[src/rtl/mole_timer_pkg.sv]
// -----------------------------------------------------------------------------
// mole_timer_pkg
//   Shared definitions for the multi-mole timer:
//     - LVL_EASY / LVL_MED / LVL_HARD / LVL_INSANE : 2-bit level encodings
//     - chan_state_e                               : per-channel IDLE/RUN state
//     - STREAK_W                                   : width of the streak counter
//     - ticks_for_level()                          : mole lifetime for a level,
//                                                    reduced by the hit streak
// -----------------------------------------------------------------------------
package mole_timer_pkg;

  localparam logic [1:0] LVL_EASY   = 2'd0;
  localparam logic [1:0] LVL_MED    = 2'd1;
  localparam logic [1:0] LVL_HARD   = 2'd2;
  localparam logic [1:0] LVL_INSANE = 2'd3;

  localparam int STREAK_W = 3;

  typedef enum logic {
    IDLE = 1'b0,
    RUN  = 1'b1
  } chan_state_e;

  // Lifetime in ticks for a level. A table entry of 0 is promoted to 1 so a
  // mole is always visible for at least one tick, and the streak can shorten
  // the lifetime down to, but never below, one tick.
  function automatic int unsigned ticks_for_level(
    input logic [1:0]          lvl,
    input logic [STREAK_W-1:0] streak,
    input int unsigned         t0,
    input int unsigned         t1,
    input int unsigned         t2,
    input int unsigned         t3
  );
    int unsigned base;
    int unsigned s;
    s = 32'(streak);
    case (lvl)
      LVL_EASY: base = t0;
      LVL_MED:  base = t1;
      LVL_HARD: base = t2;
      default:  base = t3;
    endcase
    if (base == 0) base = 1;
    if (base > s) base = base - s;
    else          base = 1;
    return base;
  endfunction

endpackage

[src/rtl/mole_timer_channel.sv]
// -----------------------------------------------------------------------------
// mole_timer_channel
//   One mole slot: a two-state FSM (IDLE/RUN), a tick counter and the lifetime
//   limit latched when the mole spawns.
//
//   Ports:
//     clk_game      in   game tick clock
//     rst_n         in   asynchronous active-low reset
//     enable        in   game running; low forces IDLE without pulses
//     pause         in   freezes the counter while RUN
//     level  [1:0]  in   difficulty, latched on start
//     streak [2:0]  in   current hit streak (0 when the speed-up is not built)
//     start         in   one-cycle spawn pulse
//     hit           in   one-cycle button pulse
//     state         out  FSM state (active = state == RUN)
//     timeout_pulse out  registered one-cycle expiry pulse
//     hit_ok        out  registered one-cycle successful-hit pulse
//     timeout_next  out  combinational value about to load into timeout_pulse,
//                        so the top can register timeout_any on the same edge
// -----------------------------------------------------------------------------
module mole_timer_channel
  import mole_timer_pkg::*;
#(
  parameter int          CNT_W    = 32,
  parameter int unsigned TICKS_L0 = 10,
  parameter int unsigned TICKS_L1 = 7,
  parameter int unsigned TICKS_L2 = 4,
  parameter int unsigned TICKS_L3 = 2
) (
  input  logic                clk_game,
  input  logic                rst_n,
  input  logic                enable,
  input  logic                pause,
  input  logic [1:0]          level,
  input  logic [STREAK_W-1:0] streak,
  input  logic                start,
  input  logic                hit,
  output chan_state_e         state,
  output logic                timeout_pulse,
  output logic                hit_ok,
  output logic                timeout_next
);

  localparam logic [63:0]      CNT_MAX = (64'd1 << CNT_W) - 64'd1;
  localparam logic [CNT_W-1:0] ONE     = {{(CNT_W-1){1'b0}}, 1'b1};

  // Keep the limit representable in CNT_W bits so the counter can reach
  // limit-1 without wrapping.
  function automatic logic [CNT_W-1:0] clamp_limit(input int unsigned t);
    logic [63:0] w;
    w = {32'd0, t};
    if (w > CNT_MAX) w = CNT_MAX;
    return w[CNT_W-1:0];
  endfunction

  localparam logic [CNT_W-1:0] RESET_LIMIT =
    clamp_limit(ticks_for_level(LVL_EASY, '0, TICKS_L0, TICKS_L1, TICKS_L2, TICKS_L3));

  chan_state_e      state_q, state_d;
  logic [CNT_W-1:0] count_q, count_d;
  logic [CNT_W-1:0] limit_q, limit_d;
  logic             hit_ok_d;

  always_ff @(posedge clk_game or negedge rst_n) begin
    if (!rst_n) begin
      state_q       <= IDLE;
      count_q       <= '0;
      limit_q       <= RESET_LIMIT;
      timeout_pulse <= 1'b0;
      hit_ok        <= 1'b0;
    end else begin
      state_q       <= state_d;
      count_q       <= count_d;
      limit_q       <= limit_d;
      timeout_pulse <= timeout_next;
      hit_ok        <= hit_ok_d;
    end
  end

  // Priority: disable > start (restart) > hit > pause > count/expire.
  always_comb begin
    state_d      = state_q;
    count_d      = count_q;
    limit_d      = limit_q;
    timeout_next = 1'b0;
    hit_ok_d     = 1'b0;
    if (!enable) begin
      state_d = IDLE;
      count_d = '0;
    end else if (start) begin
      state_d = RUN;
      count_d = '0;
      limit_d = clamp_limit(ticks_for_level(level, streak,
                                            TICKS_L0, TICKS_L1, TICKS_L2, TICKS_L3));
    end else if (state_q == RUN) begin
      if (hit) begin
        hit_ok_d = 1'b1;
        state_d  = IDLE;
        count_d  = '0;
      end else if (pause) begin
        count_d = count_q;
      end else if (count_q >= limit_q - ONE) begin
        // limit_q is never 0, so limit_q - 1 cannot underflow.
        timeout_next = 1'b1;
        state_d      = IDLE;
        count_d      = '0;
      end else begin
        count_d = count_q + ONE;
      end
    end
  end

  assign state = state_q;

endmodule

[src/rtl/multi_mole_timer.sv]
// -----------------------------------------------------------------------------
// multi_mole_timer
//   NUM_MOLES independent mole lifetime timers between the mole generator and
//   the scoring/LED logic, all in the clk_game domain. Every pulse output is
//   registered and appears one cycle after the input that caused it.
//
//   Ports:
//     clk_game                 in   game tick clock
//     rst_n                    in   asynchronous active-low reset
//     enable                   in   game running; 0 clears all channels
//     pause                    in   freeze all counters
//     level         [1:0]      in   difficulty, latched per channel at start
//     start         [N-1:0]    in   spawn pulse per channel
//     hit           [N-1:0]    in   debounced button pulse per channel
//     active        [N-1:0]    out  mole lit / timer running
//     timeout_pulse [N-1:0]    out  mole expired
//     hit_ok        [N-1:0]    out  active mole hit
//     miss_pulse               out  a hit landed on an unlit channel
//     timeout_any              out  OR of timeout_pulse, same cycle
//     streak        [2:0]      out  saturating hit streak (only when
//                                   MOLE_STREAK_SPEEDUP_EN is defined)
//
//   Build option MOLE_STREAK_SPEEDUP_EN: a 3-bit streak counter shortens the
//   lifetime of newly spawned moles by one tick per consecutive hit.
// -----------------------------------------------------------------------------
module multi_mole_timer
  import mole_timer_pkg::*;
#(
  parameter int          NUM_MOLES = 4,
  parameter int          CNT_W     = 32,
  parameter int unsigned TICKS_L0  = 10,
  parameter int unsigned TICKS_L1  = 7,
  parameter int unsigned TICKS_L2  = 4,
  parameter int unsigned TICKS_L3  = 2
) (
  input  logic                 clk_game,
  input  logic                 rst_n,
  input  logic                 enable,
  input  logic                 pause,
  input  logic [1:0]           level,
  input  logic [NUM_MOLES-1:0] start,
  input  logic [NUM_MOLES-1:0] hit,
  output logic [NUM_MOLES-1:0] active,
  output logic [NUM_MOLES-1:0] timeout_pulse,
  output logic [NUM_MOLES-1:0] hit_ok,
  output logic                 miss_pulse,
  output logic                 timeout_any
`ifdef MOLE_STREAK_SPEEDUP_EN
  ,
  output logic [STREAK_W-1:0]  streak
`endif
);

  chan_state_e                 chan_state [NUM_MOLES];
  logic [NUM_MOLES-1:0]        timeout_next;
  logic [STREAK_W-1:0]         streak_val;
  logic                        miss_d;

  for (genvar i = 0; i < NUM_MOLES; i++) begin : g_chan
    mole_timer_channel #(
      .CNT_W    (CNT_W),
      .TICKS_L0 (TICKS_L0),
      .TICKS_L1 (TICKS_L1),
      .TICKS_L2 (TICKS_L2),
      .TICKS_L3 (TICKS_L3)
    ) u_chan (
      .clk_game      (clk_game),
      .rst_n         (rst_n),
      .enable        (enable),
      .pause         (pause),
      .level         (level),
      .streak        (streak_val),
      .start         (start[i]),
      .hit           (hit[i]),
      .state         (chan_state[i]),
      .timeout_pulse (timeout_pulse[i]),
      .hit_ok        (hit_ok[i]),
      .timeout_next  (timeout_next[i])
    );
    assign active[i] = (chan_state[i] == RUN);
  end

  // A hit on an unlit channel is a miss, unless the same channel is spawning
  // this cycle (the spawn wins) or the game is disabled.
  assign miss_d = |(hit & ~active & ~start & {NUM_MOLES{enable}});

  always_ff @(posedge clk_game or negedge rst_n) begin
    if (!rst_n) begin
      miss_pulse  <= 1'b0;
      timeout_any <= 1'b0;
    end else begin
      miss_pulse  <= miss_d;
      timeout_any <= |timeout_next;
    end
  end

`ifdef MOLE_STREAK_SPEEDUP_EN
  logic [STREAK_W-1:0] streak_q;

  // Updated from the registered pulses, so a new value takes effect on spawns
  // one cycle after the pulse. Any loss (timeout or miss) beats a hit.
  always_ff @(posedge clk_game or negedge rst_n) begin
    if (!rst_n) begin
      streak_q <= '0;
    end else if ((|timeout_pulse) || miss_pulse) begin
      streak_q <= '0;
    end else if ((|hit_ok) && (streak_q != {STREAK_W{1'b1}})) begin
      streak_q <= streak_q + 1'b1;
    end
  end

  assign streak     = streak_q;
  assign streak_val = streak_q;
`else
  assign streak_val = '0;
`endif

endmodule

[config.mk]
export PLATFORM = asap7
export DESIGN_NAME = multi_mole_timer
export DESIGN_NICKNAME = d
export VERILOG_FILES = /design/src/rtl/mole_timer_pkg.sv /design/src/rtl/mole_timer_channel.sv /design/src/rtl/multi_mole_timer.sv
export SDC_FILE = /design/constraint.sdc
export NUM_CORES = 1
export LEC_CHECK = 0
export ABC_AREA = 1
export ABC_CLOCK_PERIOD_IN_PS = 412
export BUFFER_PORTS_ARGS = -buffer_cell BUFx2_ASAP7_75t_R
export CAP_MARGIN = 25
export CORE_ASPECT_RATIO = 0.9
export CORE_MARGIN = 3
export CORE_UTILIZATION = 57
export CORNER = TC
export CTS_CLUSTER_SIZE = 25
export DETAILED_ROUTE_END_ITERATION = 10
export PLACE_DENSITY_LB_ADDON = 0.12
export REMOVE_ABC_BUFFERS = 1
export SLEW_MARGIN = 20
export SYNTH_ARGS = -nofsm -noshare
export SYNTH_HDL_FRONTEND = slang
export SYNTH_SLANG_ARGS = --single-unit
[constraint.sdc]
# times in ps, capacitances in fF
create_clock -name clk_game -period 412 [get_ports clk_game]
set_input_delay 0 -clock clk_game [delete_from_list [all_inputs] [get_ports clk_game]]
set_output_delay 0 -clock clk_game [all_outputs]
set_load 10 [all_outputs]
==> out/results.txt, run 1 <==
Outcome - finished, final reports clean
M4 routed wirelength - 226 microns
Count of input and output buffers - 27
Synth warnings - 1
Switching Share - 39.53%
Setup violations, final - 0
Vias per cell - 6.530
Fin. max-slew vios - 0
Average size of a mapped cell - 0.1353 sq um
Minimum clock period after layout - 365.0 ps
Clock sinks - 158
Num rows - 57
Chip height - 21.73 microns
Via count - 9,951
Root Buffer - BUFx4
Overall power - 0.8817 mW
Final setup margin - 47.03 ps
Worst-Margin Slew - 128.4 ps
Top-area cell type share of the netlist area - 38.22%
Switching Power - 0.3485 mW
H-tree depth - 4
Floorplan core area - 268.4 sq um
TritonCTS buffer count - 17
IO Pins - 28
Mapped Area - 156.7 sq um
Routed wl M3 - 1249 microns
First-pass GRT wire length - 4392 microns
Area growth, synth to finish - 12.98%
Hold crit path type - primary input to register
Internal - 0.5330 mW
Ant diodes - 0
Worst-path cell chain - NAND3x1, NAND2x1, OR2x2, NAND2x1, AOI21x1, NOR2x1, NAND2x2, BUFx3, AOI21x1
Slowest stage cell, crit path - DFFASRHQNx1
Share of cells above drive strength 1 - 20.85%
# DRC - 0
RSZ-0062 raised after global routing - no
Leak - 124.3 nW
DR WL/cell - 1.745 microns
Final Util - 65.96%
Seq pwr share - 34.3%
Worst Path Max Fanout - 20
Yosys top cell by area - DFFASRHQNx1
Detailed Route WL - 2659 microns
Worst-Skew Late Latency - 88 ps
Die W - 23.48 microns
Nets - 1,411
Post-synth top cells - NOR2x1 (205), NAND2x1 (168), DFFASRHQNx1 (158)
DP HPWL - 1961 microns
Initial Util - 58.38%
CP Capture Type - register
Hold_buf cts - 57
Yosys reg bits - 158
Synth async-reset ratio - 100.0%
Crit share post-route - 88.59%
Maximum clock rate - 2740 MHz
Worst Path Required - 477 ps
Vias in the first global route - 9,119
Skew final - 6.727 ps
Die ar. - 510.1 sq um
CP peak stage delay - 84 ps
Dpl ws - 49.24 ps
Crit Path Class - register to register
Placer congestion estimate - 0.5446
Antenna-violating nets left - 0
Pre-antenna DRT Iters - 4
CTS max path bufs - 2
Top-count cell post-synth - NOR2x1
CTS tree - built
Gr ovfl total - 0
Pin count of the biggest net entering global routing - 59
Pwr dens - 4980 nW/um^2
CP arrival - 430 ps
Sequential share of the synthesized area - 38.22%
WL M2 - 1145 microns
Buf/Inv on CP - 1
Crit path launch type - register
Clock share of power - 45.1%
Final Hold Fails - 0
Synthesized instance count - 1,158
Sum Neg Setup Slack - 0 ps
Gr usage total - 6.342%
Worst-path clk slew - 17 ps
Delay-heaviest family, CP - simple AND/OR/NAND/NOR gates
Rel. slew slack - 59.87%
Post-synth top flop - DFFASRHQNx1
VDD IR-drop max - 2858 uV
# Post-CTS Setup Buffers - 0
DRT iter0 DRCs - 207
Max-cap viol count - 0
Dominant cells by area after synthesis - DFFASRHQNx1 (38%), NOR2x1 (11%), NAND2x1 (9.4%)
Library cells used by synthesis - 39
Combinational Power Share - 20.5%
-- through the flow --
step	hold WS (ps)	instances	cell area, sq um
floorplan	-26.67	1277	159.9
global placement	26.07	1434	166.8
detailed placement	26.32	1434	166.8
CTS	0.1845	1523	177.0
global route	0.3206	1524	177.0
finish	3.268	1524	177.0
-- tightest hold or removal path: stages --
cell    delay (ps)
BUFx2           15
BUFx2           18
BUFx2           18
BUFx2           19
AND4x1          17
BUFx2           17
-- metal layers --
metal  vias up  track usage (%)  part of all wire [%]
M1        3963                -                     -
M2        5577            16.05                    43
M3         378            11.98                    47
M4          33            1.679                   8.5
M5           0            1.179                   1.4
M6           0                0                     0
M7           -                0                     0
-- cell families after synthesis --
logic type,count (synthesis),synth area share [%]
AOI/OAI and AO/OA,161,11.77
xor gates and xnor gates,64,6.550
buffers and inverters,179,6.336
DFF,158,38.22
other,1,0.02791
and+or+nand+nor,595,37.10
-- worst paths after layout --
kind                                                    from                            to  slack, ps  depth (start not counted)
worst max-delay path             g_chan[2].u_chan.limit_q[1]  g_chan[2].u_chan.count_q[10]         47                          9
worst min-delay path                                  hit[0]       g_chan[0].u_chan.hit_ok          3                          6
worst max register to register   g_chan[2].u_chan.limit_q[1]  g_chan[2].u_chan.count_q[10]         47                          9
worst min register to register  g_chan[2].u_chan.count_q[31]  g_chan[2].u_chan.count_q[31]         63                          1
max in group asynchronous                              rst_n   g_chan[0].u_chan.limit_q[1]        307                          6
min in group asynchronous                              rst_n  g_chan[2].u_chan.count_q[25]         10                          6
-- state kept, by name, indices dropped and copies added, names as in the netlist --
register and count:
g_chan.u_chan.limit_q 16, g_chan.u_chan.timeout_pulse 4, g_chan.u_chan.state 4, miss_pulse 1, timeout_any 1, g_chan.u_chan.count_q 128, g_chan.u_chan.hit_ok 4
-- layout by cell type, fill, tap and decap left out, types with 10 or more instances in the layout --
master / instances
NOR2x1: 205
NAND2x1: 168
DFFASRHQNx1: 158
TIEHIx1: 158
INVx1: 137
BUFx2: 83
AOI21x1: 55
AND3x1: 50
XOR2x2: 48
AND2x2: 44
OAI21x1: 41
AO21x1: 38
NAND3x1: 26
OR3x1: 26
NOR2x2: 19
NOR3x1: 17
XNOR2x2: 16
BUFx10: 16
BUFx3: 14
OR4x1: 13
AOI211x1: 12
OR2x2: 10
-- power groups by stage --
stage / Clock (mW) / Combinational [mW] / Sequential (mW)
after floorplan: 0 / 0.138 / 0.308
final: 0.398 / 0.181 / 0.303
after detailed placement: 0 / 0.171 / 0.310
after CTS: 0.403 / 0.181 / 0.303
after global placement: 0 / 0.170 / 0.310
after global routing: 0.417 / 0.192 / 0.304
-- cell type report --
| class | instances | area, sq um |
|---|---|---|
| Tie cell | 158 | 6.911 |
| Multi-Input combinational cell | 820 | 86.84 |
| Inverter | 141 | 6.269 |
| Fill cell | 1532 | 91.39 |
| Timing Repair Buffer | 101 | 7.844 |
| Sequential cell | 158 | 59.89 |
| Tap cell | 114 | 3.324 |
| Clock inverter | 15 | 2.595 |
| Clock buffer | 17 | 3.368 |
No activity file was read; power rests on OpenSTA's default activity.
==> run 2: changes to the inputs <==
--- a/config.mk
+++ b/config.mk
@@ -20,4 +20,6 @@
 export SLEW_MARGIN = 20
 export SYNTH_ARGS = -nofsm -noshare
 export SYNTH_HDL_FRONTEND = slang
+export SYNTH_HIERARCHICAL = 1
+export SYNTH_MINIMUM_KEEP_SIZE = 0
 export SYNTH_SLANG_ARGS = --single-unit
==> out/results.txt, run 2 <==
Worst Path Required - 489 ps (was 477 ps)
IO Pins - 28 (unchanged)
Placer congestion estimate - 0.5708 (was 0.5446)
Minimum clock period after layout - 383.2 ps (was 365.0 ps)
Average size of a mapped cell - 0.1262 sq um (was 0.1353 sq um)
WL M2 - 1317 microns (was 1145 microns)
Clock sinks - 158 (unchanged)
Outcome - finished, final reports clean (unchanged)
Dpl ws - 38.29 ps (was 49.24 ps)
Top-count cell post-synth - NOR2x1 (unchanged)
Detailed Route WL - 3175 microns (was 2659 microns)
Synth warnings - 36 (was 1)
RSZ-0062 raised after global routing - no (unchanged)
Die ar. - 562.4 sq um (was 510.1 sq um)
Pre-antenna DRT Iters - 4 (unchanged)
Commonest non-fill, non-tap cells in the layout - NOR2x1 (252), INVx1 (211), NAND2x1 (209) (was NOR2x1 (205), NAND2x1 (168), DFFASRHQNx1 (158), TIEHIx1 (158), INVx1 (137))
Switching Share - 37.17% (was 39.53%)
Gr ovfl total - 0 (unchanged)
Pwr dens - 5041 nW/um^2 (was 4980 nW/um^2)
Skew final - 5.708 ps (was 6.727 ps)
DRT iter0 DRCs - 286 (was 207)
# DRC - 0 (unchanged)
Crit share post-route - 93.00% (was 88.59%)
Setup violations, final - 0 (unchanged)
Rel. slew slack - 56.81% (was 59.87%)
Via count - 12,030 (was 9,951)
Worst-Margin Slew - 138.2 ps (was 128.4 ps)
Worst-path clk slew - 16 ps (was 17 ps)
Leak - 147.7 nW (was 124.3 nW)
Maximum clock rate - 2610 MHz (was 2740 MHz)
Nets - 1,705 (was 1,411)
Routed wl M3 - 1557 microns (was 1249 microns)
Yosys reg bits - 158 (unchanged)
H-tree depth - 4 (unchanged)
Combinational Power Share - 27.1% (was 20.5%)
Sum Neg Setup Slack - 0 ps (unchanged)
Seq pwr share - 31.0% (was 34.3%)
Switching Power - 0.3775 mW (was 0.3485 mW)
Clock share of power - 41.9% (was 45.1%)
Mapped Area - 178.8 sq um (was 156.7 sq um)
CP Capture Type - register (unchanged)
Gr usage total - 6.872% (was 6.342%)
Antenna-violating nets left - 0 (unchanged)
Hold crit path type - primary input to register (unchanged)
Root Buffer - BUFx4 (unchanged)
Highest metal used - M5 (unchanged)
CTS max path bufs - 2 (unchanged)
First-pass GRT wire length - 5293 microns (was 4392 microns)
Crit Path Class - register to register (unchanged)
Dominant cells by area after synthesis - DFFASRHQNx1 (34%), NOR2x1 (12%), NAND2x1 (10%) (was DFFASRHQNx1 (38%), NOR2x1 (11%), NAND2x1 (9.4%))
Largest reg by FF count - g_chan.u_chan/count_q (was g_chan.u_chan.count_q)
Ant diodes - 0 (unchanged)
Area growth, synth to finish - 12.69% (was 12.98%)
Initial Util - 58.26% (was 58.38%)
TritonCTS buffer count - 17 (unchanged)
Cell Area, Placed - 191.8 sq um (was 166.8 sq um)
VDD IR-drop max - 3055 uV (was 2858 uV)
Count of input and output buffers - 27 (unchanged)
Fin. max-slew vios - 0 (unchanged)
R2r setup slk - 29 ps (was 47 ps)
Num rows - 61 (was 57)
Vias in the first global route - 11,100 (was 9,119)
Synthesized instance count - 1,416 (was 1,158)
Final setup margin - 28.83 ps (was 47.03 ps)
Vias per cell - 6.589 (was 6.530)
Die W - 24.67 microns (was 23.48 microns)
Worst Path Max Fanout - 15 (was 20)
Floorplan core area - 306.8 sq um (was 268.4 sq um)
Pin count of the biggest net entering global routing - 55 (was 59)
DR WL/cell - 1.740 microns (was 1.745 microns)
Yosys top cell by area - DFFASRHQNx1 (unchanged)
M4 routed wirelength - 262 microns (was 226 microns)
Sequential share of the synthesized area - 33.50% (was 38.22%)
Post-synth top flop - DFFASRHQNx1 (unchanged)
Top-area cell type share of the netlist area - 33.50% (was 38.22%)
Chip height - 22.80 microns (was 21.73 microns)
Final Hold Fails - 0 (unchanged)
Worst-Skew Late Latency - 86 ps (was 88 ps)
Share of cells above drive strength 1 - 19.26% (was 20.85%)
Synth async-reset ratio - 100.0% (unchanged)
Post-synth top cells - NOR2x1 (252), INVx1 (211), NAND2x1 (209) (was NOR2x1 (205), NAND2x1 (168), DFFASRHQNx1 (158))
Leading cell type in the layout, fill and taps excluded - NOR2x1 (unchanged)
Crit path launch type - register (unchanged)
Internal - 0.6380 mW (was 0.5330 mW)
Max-cap viol count - 0 (unchanged)
Final Util - 65.65% (was 65.96%)
Largest regs - g_chan.u_chan/count_q (128), g_chan.u_chan/limit_q (16) (was g_chan.u_chan.count_q (128), g_chan.u_chan.limit_q (16))
Finished Cell Area - 201.5 sq um (was 177.0 sq um)
CTS tree - built (unchanged)
DP HPWL - 2366 microns (was 1961 microns)
Max reg flops - 128 (unchanged)
Library cells used by synthesis - 36 (was 39)
CP arrival - 460 ps (was 430 ps)
run 2: repair_timing:
item                      CTS  global route
hold buffers               57             0
hold endpoints to repair  107             0
setup buffers               0             0
run 2: layout make-up:
cell class              count  area (sq um)
clock buffers              26         4.884
flip-flops and latches    158         59.89
fillers                  1732         105.4
tie cells                 174         7.611
multi-input cells        1013         106.8
clock inverters             6        0.5103
repair buffers            105         8.325
well taps                 122         3.558
inverters                 221         9.871
run 2: critical path: stages (launching register included):
cell,delay [ps]
DFFASRHQNx1,61
INVx1,30
OAI21x1,22
NAND2x1,42
INVx1,75
AOI21x1,81
BUFx6f,43
NOR2x1,13
run 2: power groups by stage:
stage | registers, mW | clock network (mW) | logic, mW
floorplan | 0.318 | 0 | 0.219
global placement | 0.321 | 0 | 0.262
detailed placement | 0.321 | 0 | 0.264
CTS | 0.315 | 0.430 | 0.275
global route | 0.316 | 0.444 | 0.291
finish | 0.315 | 0.426 | 0.275
run 2: final timing paths:
path,start,endpoint,depth (start not counted)
max,g_chan[2].u_chan/state,g_chan[2].u_chan/count_q[5],7
min,hit[3],g_chan[3].u_chan/hit_ok,6
max reg2reg,g_chan[2].u_chan/state,g_chan[2].u_chan/count_q[5],7
min reg2reg,g_chan[3].u_chan/count_q[0],g_chan[3].u_chan/count_q[0],1
max in group asynchronous,rst_n,g_chan[3].u_chan/limit_q[3],6
min in group asynchronous,rst_n,g_chan[1].u_chan/count_q[20],6
run 2: logic make-up after synthesis:
family	count (synthesis)	share of synthesized area (%)
other	6	0.1468
flip-flops	158	33.50
AO/OA/AOI/OAI	207	13.13
adder cells (fa/ha/maj)	1	0.1142
AND/OR/NAND/NOR	726	39.41
XOR/XNOR	79	7.088
buffers and inverters	239	6.606
run 2: per-stage QoR:
step                      total power [mW]  hold WS, ps  instances
final                                1.016        4.634       1825
after global placement              0.5834        27.01       1736
after detailed placement            0.5851        27.49       1736
after CTS                            1.020       0.5486       1825
after global routing                 1.051       0.2840       1825
after floorplan                     0.5373       -26.67       1566
run 2: layer usage:
layer / global-route usage (%) / vias to the layer above
M1: - / 4814
M3: 13.56 / 445
M2: 16.95 / 6735
M4: 1.807 / 31
M6: 0 / 0
M7: 0 / -
M5: 1.027 / 0
